[src/rtl/pads_out_seq.sv]
// Output-pad front end: registers each core output once before the pad,
// brings channels up in staggered groups after reset to limit simultaneous
// switching, and offers hold / walking-one / force modes for bring-up.
//
// Ports:
//   clk        system clock
//   rst        asynchronous active-high reset
//   core_out   functional values from the core
//   mode       0=functional, 1=hold, 2=walk test, 3=force
//   force_val  values driven in force mode
//   pad_i      registered values to the pad cell I pins
//   en_mask    per-channel enable status (1 = channel live)
//   seq_done   all channels enabled
//   test_pos   current walking-one channel index
module pads_out_seq #(
    parameter int unsigned     NCH         = 9,
    parameter int unsigned     GROUP       = 2,
    parameter int unsigned     STAGGER_CYC = 4,
    parameter int unsigned     TEST_DIV    = 8,
    parameter logic [NCH-1:0]  RESET_VAL   = '0
) (
    input  logic                                   clk,
    input  logic                                   rst,
    input  logic [NCH-1:0]                         core_out,
    input  logic [1:0]                             mode,
    input  logic [NCH-1:0]                         force_val,
    output logic [NCH-1:0]                         pad_i,
    output logic [NCH-1:0]                         en_mask,
    output logic                                   seq_done,
    output logic [((NCH > 1) ? $clog2(NCH) : 1)-1:0] test_pos
);

    localparam int unsigned TPW    = (NCH > 1) ? $clog2(NCH) : 1;
    localparam int unsigned SCW    = (STAGGER_CYC > 1) ? $clog2(STAGGER_CYC) : 1;
    localparam int unsigned DVW    = (TEST_DIV > 1) ? $clog2(TEST_DIV) : 1;
    localparam int unsigned NSTEPS = (NCH + GROUP - 1) / GROUP;
    localparam int unsigned STW    = $clog2(NSTEPS + 1);

    localparam logic [1:0] MODE_FUNC  = 2'd0;
    localparam logic [1:0] MODE_HOLD  = 2'd1;
    localparam logic [1:0] MODE_WALK  = 2'd2;
    localparam logic [1:0] MODE_FORCE = 2'd3;

    typedef enum logic {
        ST_SEQ = 1'b0,
        ST_RUN = 1'b1
    } state_e;

    state_e           state_q, state_d;
    logic [SCW-1:0]   scnt_q,  scnt_d;
    logic [STW-1:0]   step_q,  step_d;
    logic [NCH-1:0]   en_q,    en_d;
    logic             done_q,  done_d;
    logic [DVW-1:0]   div_q,   div_d;
    logic [TPW-1:0]   tp_q,    tp_d;
    logic [NCH-1:0]   pad_q,   pad_d;
    int unsigned      lim;

    // State and output registers
    always_ff @(posedge clk or posedge rst) begin
        if (rst) begin
            state_q <= ST_SEQ;
            scnt_q  <= '0;
            step_q  <= '0;
            en_q    <= '0;
            done_q  <= 1'b0;
            div_q   <= '0;
            tp_q    <= '0;
            pad_q   <= RESET_VAL;
        end else begin
            state_q <= state_d;
            scnt_q  <= scnt_d;
            step_q  <= step_d;
            en_q    <= en_d;
            done_q  <= done_d;
            div_q   <= div_d;
            tp_q    <= tp_d;
            pad_q   <= pad_d;
        end
    end

    // Stagger sequencer: one group of channels per STAGGER_CYC wrap, LSB first
    always_comb begin
        state_d = state_q;
        scnt_d  = scnt_q;
        step_d  = step_q;
        en_d    = en_q;
        done_d  = done_q;
        lim     = (32'(step_q) + 32'd1) * GROUP;
        if (lim > NCH) begin
            lim = NCH;
        end

        if (state_q == ST_SEQ) begin
            if (scnt_q == SCW'(STAGGER_CYC - 1)) begin
                scnt_d = '0;
                step_d = step_q + STW'(1);
                for (int unsigned c = 0; c < NCH; c++) begin
                    if (c < lim) begin
                        en_d[c] = 1'b1;
                    end
                end
                if (lim == NCH) begin
                    state_d = ST_RUN;
                    done_d  = 1'b1;
                end
            end else begin
                scnt_d = scnt_q + SCW'(1);
            end
        end else begin
            en_d   = '1;
            done_d = 1'b1;
        end
    end

    // Walk divider and position; anything other than walk mode parks at channel 0
    always_comb begin
        div_d = '0;
        tp_d  = '0;
        if (mode == MODE_WALK) begin
            if (div_q == DVW'(TEST_DIV - 1)) begin
                div_d = '0;
                tp_d  = (tp_q == TPW'(NCH - 1)) ? '0 : tp_q + TPW'(1);
            end else begin
                div_d = div_q + DVW'(1);
                tp_d  = tp_q;
            end
        end
    end

    // Pad register source; gated by the enable mask being written this edge
    always_comb begin
        pad_d = pad_q;
        for (int unsigned c = 0; c < NCH; c++) begin
            if (!en_d[c]) begin
                pad_d[c] = RESET_VAL[c];
            end else begin
                case (mode)
                    MODE_FUNC:  pad_d[c] = core_out[c];
                    MODE_HOLD:  pad_d[c] = pad_q[c];
                    MODE_WALK:  pad_d[c] = (tp_q == TPW'(c));
                    MODE_FORCE: pad_d[c] = force_val[c];
                    default:    pad_d[c] = pad_q[c];
                endcase
            end
        end
    end

    assign pad_i    = pad_q;
    assign en_mask  = en_q;
    assign seq_done = done_q;
    assign test_pos = tp_q;

endmodule

[config.mk]
export PLATFORM = asap7
export DESIGN_NAME = pads_out_seq
export DESIGN_NICKNAME = d
export VERILOG_FILES = /design/src/rtl/pads_out_seq.sv
export SDC_FILE = /design/constraint.sdc
export NUM_CORES = 1
export LEC_CHECK = 0
export BUFFER_PORTS_ARGS = -buffer_cell BUFx3_ASAP7_75t_R
export CAP_MARGIN = 15
export CORE_MARGIN = 3
export CORE_UTILIZATION = 55
export CORNER = BC
export CTS_BUF_LIST = BUFx8_ASAP7_75t_R
export CTS_CLUSTER_SIZE = 20
export DETAILED_ROUTE_END_ITERATION = 7
export MAX_ROUTING_LAYER = M5
export PLACE_DENSITY = 0.81
export SLEW_MARGIN = 20
export SYNTH_ARGS = -nofsm -noshare
export SYNTH_HDL_FRONTEND = slang
export SYNTH_SLANG_ARGS = --single-unit
export TNS_END_PERCENT = 30
[constraint.sdc]
# times in ps, capacitances in fF
create_clock -name clk -period 230 [get_ports clk]
set_input_delay 11.5 -clock clk [delete_from_list [all_inputs] [get_ports clk]]
set_output_delay 11.5 -clock clk [all_outputs]
set_load 10 [all_outputs]
* Word level (Yosys, flattened, before mapping)
Index checks and enable logic that the tools add are counted.
** Operators by class
- $add $sub $neg :: 5
- $lt $le $gt $ge :: 10
- Equality and inequality tests :: 24
- Muxes and demuxes :: 42
- Bitwise logic cells :: 1
- Reduce and logical (&&, ||, !) cells :: 6
** Operator list (count)
- $lt A3 B32 Y1 const A :: 4
- $lt A1 B32 Y1 const A :: 2
- $lt A2 B32 Y1 const A :: 2
- $eq A32 B4 Y1 const B :: 1
- $lt A4 B32 Y1 const A :: 1
- $pmux W1 S3 :: 9
- $mux W1 :: 24
- $mux W9 :: 2
- $ne A2 B2 Y1 const B :: 9
- $eq A4 B3 Y1 const B :: 4
- $mux W4 :: 3
- $eq A4 B2 Y1 const B :: 2
- $add A3 B1 Y3 const B :: 2
- $eq A2 B2 Y1 const B :: 3
- $mux W3 :: 2
- $gt A5 B4 Y1 const B :: 1
- $mux W5 :: 1
- $add A3 B1 Y4 const B :: 1
- $add A4 B1 Y4 const B :: 1
- $eq A4 B1 Y1 const B :: 1
- $eq A4 B4 Y1 const B :: 1
- $logic_not A4 Y1 :: 1
- $reduce_and A2 Y1 :: 2
- $reduce_bool A2 Y1 :: 2
- other kinds (7) :: 7
** Storage, ports and cells
- Flip-flop bits (word level) :: 32
- Input port bits :: 22
- Logic and storage cells :: 104

* Logic depth before layout (Yosys ltp)
- Word-level depth :: 8
- Gate-level depth with buffers :: 6
- Gate-level depth less buffers :: 4

* Worst setup path after synthesis
No wires, ideal clock.
- Path type :: reg-to-reg
- Start point :: reg tp_q[2] (netlist: test_pos[2])
- End point :: reg pad_q[4] (netlist: pad_i[4])
- Arrival time :: 153.8 ps
- Setup slack :: 61.4 ps
- Stages on the path, launching flop included :: 5
- Path buffers :: 1
- Path through :: DFFASRHQNx1 -> BUFx2 -> INVx1 -> AND5x1 -> OA211x2
** On the way
- Word-level cells in the longest chain between the ends :: 3
** Ends and longest elaborated chain
- start: declaration :: RTL line 55 : logic [TPW-1:0] tp_q, tp_d;
- start signal: assignment :: RTL line 77 : tp_q <= tp_d;
- $eq A4 B3 Y1 :: RTL line 141 : MODE_WALK: pad_d[c] = (tp_q == TPW'(c));
- $pmux W1 S3 :: RTL line 138 : case (mode)
- $mux W1 :: RTL line 135 : if (!en_d[c]) begin
- end signal: assignment :: RTL line 78 : pad_q <= pad_d;
- end: declaration :: RTL line 56 : logic [NCH-1:0] pad_q, pad_d;
No other way between the ends.
A chain may end at the register's enable or synchronous reset.

* Worst setup path after layout
- Start point :: reg tp_q[1] (netlist: test_pos[1])
- End point :: out test_pos[1] (netlist name)
** RTL lines
- end: declaration :: RTL line 30 : output logic [((NCH > 1) ? $clog2(NCH) : 1)-1:0] test_pos
No word-level cell between the ends.

==> results.toml <==
[run_status]
run_status = "complete, no violations"

[floorplan]
rows = 23
dieArea_um2 = 158
start_util_pct = 58.8
die_x_um = 12.6
ios = 45
core_area_um2 = 40.6
fp.dieH_um = 12.6

[timing]
rsz0062_at_grt = "no"
fmax_ghz = 5.97
hold_viol_final = 0
drv_slew = 0
worstMarginPinSlew_ps = 119
maxSlewHeadroom_pct = 62.7
skew_ps = 1.88
setup_viol = 0
period_minus_slack_ps = 168
finalCritPeriodShare_pct = 72.8
fin_setup_tns_ps = 0

[worst_setup_path]
critPathLaunchType = "flip-flop"
crit_arrival_ps = 156
path_cells = "INVx1 -> BUFx3"
rrSetupSlack_ps = 64
r2r-end = "test_pos[2]$_DFFE_PP0P_"
rr_worst_depth = 4
crit_slowest_cell = "DFFASRHQNx1"
r2r_start = "div_q[0]$_DFF_PP0_"
slowest_delay_ps = 64
critPathMaxFanout = 10
critical_path_class = "reg -> out"
cp.required_ps = 219
worstSetupEndpointType = "output pin"

[logic_synthesis]
ys_ff_latch = 32
synth_common_cells = "32 x DFFASRHQNx1, 25 x INVx1, 16 x OA21x2"
yosysTopAreaCell = "DFFASRHQNx1"
syn_inst = 164
ys.flop_type = "DFFASRHQNx1"
synth_area_leaders = "DFFASRHQNx1 51%, OA21x2 6.8%, OA211x2 4.9%"
synth_warnings = 1
synth_cell_types = 28
yosysTopAreaCellShare_pct = 50.8
yosysSeqAreaShare_pct = 50.8
synth.cell_area_um2 = 23.9
async_reset_ff_share_pct = 100
yosysMostFrequentCell = "DFFASRHQNx1"
syn-mean-instance-area_um2 = 0.146

[grt]
grtUsageTotal_pct = 5.63
overflow = 0
grt_max_degree = 21
grt_first_pass_wirelength_um = 885
grt_pass1_vias = 1722

[drt]
post_drt_wl_per_cell_um = 1.98
drtPass1Iterations = 4
wirelength_um = 569
drt_iter0_markers = 45
drcViolationCount = 0
postRouteAntennaNets = 0
num_vias = 1782
vias_per_cell = 6.21

[cts]
cts_hold_buf = 1
cts_tree = "built"
postCtsResizedCells = 0
cts_buffers = 5
clk_path_buf_depth = 2
htreeDepth = 2
clk_pin_slew_ps = 11
post-cts-setup-buffers = 0
cts.sinks = 32
clock_latency_ps = 36
clock-root-buffer = "BUFx8"

[layout]
drive_above_1_share_pct = 41.5
nNetsFinal = 262
final-seq-area_um2 = 12.1
final_cells = 287
multiInputGateArea_um2 = 9.72
fillers = 202
antenna_cells = 0
area.growth.synth_to_final_pct = 29.6
fin_area_um2 = 30.9

[run]
max_cap_viol_count = 0

[min_path]
hp-class = "in -> async"

[place]
portBuffers = 44
gp_congestion = 0.576
dp_hpwl_um = 471
placedCellCount = 278
post_dp_cell_area_um2 = 29.8

[power]
peakVddDrop_v = 0.00545
p_sw_share_pct = 29.8
p_sw_mw = 0.128
p_seq_share_pct = 38.8
p_int_mw = 0.301
p_per_area_nw_per_um2 = 13900
clock_power_share_pct = 41.8
power_leakage_nw = 16.8
p_comb_share_pct = 19.4
## worst max-delay path by stage
stage	from	to	slack (ps)	depth (start not counted)
2_1_floorplan	test_pos[2]$_DFFE_PP0P_	pad_i[4]$_DFFE_PP0P_	61	4
3_3_place_gp	div_q[0]$_DFF_PP0_	test_pos[3]$_DFFE_PP0P_	69	4
3_5_place_dp	div_q[0]$_DFF_PP0_	test_pos[3]$_DFFE_PP0P_	66	4
5_1_grt	test_pos[1]$_DFFE_PP0P_	test_pos[1]	59	2
4_1_cts	test_pos[2]$_DFFE_PP0P_	test_pos[2]	64	2
6_report	test_pos[1]$_DFFE_PP0P_	test_pos[1]	62	2
## cell usage in the layout, fill, tap and decap left out, types with 4 or more instances in the layout
cell,count
AND2x2,7
AND3x1,4
AND5x1,5
AO21x1,12
BUFx3,45
BUFx8,5
DFFASRHQNx1,32
INVx1,26
NAND2x1,12
OA211x2,10
OA21x2,16
OR2x2,5
OR3x1,6
TIEHIx1,32
## layout make-up
class                           count  area share [%]
Clock buffer                        5            2.83
Clock inverter                      3           0.566
Inverter                           28            4.15
Multi-Input combinational cell     95            31.4
Sequential cell                    32            39.2
Tap cell                           46            4.34
Tie cell                           32            4.52
Timing Repair Buffer               46            13.0
## cell families after synthesis
| kind of cell | Yosys count | synth area share [%] |
|---|---|---|
| simple gates | 46 | 18.3 |
| compound gates | 44 | 19.1 |
| buf+inv | 36 | 8.25 |
| flops | 32 | 50.8 |
| xor+xnor | 5 | 3.42 |
| other cells | 1 | 0.183 |
## sequential cells by signal (all words and copies together), names as in the netlist
| signal | flops |
|---|---|
| div_q | 3 |
| en_mask | 9 |
| pad_i | 9 |
| scnt_q | 2 |
| seq_done | 1 |
| state_q | 1 |
| step_q | 3 |
| test_pos | 4 |
## power groups by stage
| stage | registers, mW | clock network, mW | logic [mW] |
|---|---|---|---|
| after floorplan | 0.170 | 0 | 0.0601 |
| after global placement | 0.170 | 0 | 0.0821 |
| after detailed placement | 0.170 | 0 | 0.0827 |
| after CTS | 0.167 | 0.180 | 0.0834 |
| after global routing | 0.167 | 0.186 | 0.0866 |
| final | 0.167 | 0.179 | 0.0831 |
## worst max-delay path: cells and delay by family (launching register included)
family | cells | cell delay [ps]
DFF | 1 | 64
buffers and inverters | 2 | 53
## routing by layer
metal | track usage [%] | vias to the layer above | wire (µm)
M5 | 1.42 | 0 | 20
M4 | 3.82 | 20 | 100
M6 | - | 0 | 0
M7 | - | - | 0
M3 | 7.72 | 135 | 252
M2 | 8.42 | 959 | 196
M1 | - | 668 | -
## per-stage QoR
step / util, % / hold WS, ps / setup WS, ps / power, mW
2_1_floorplan: - / 19.6 / 61.4 / 0.230
3_3_place_gp: 73.5 / 33.3 / 68.9 / 0.252
3_5_place_dp: 73.5 / 33.1 / 66.4 / 0.253
4_1_cts: 76.2 / 3.66 / 63.6 / 0.430
5_1_grt: 76.2 / 3.90 / 58.6 / 0.439
6_report: 76.2 / 1.84 / 62.4 / 0.429
Power figures use the tool's default switching activity.
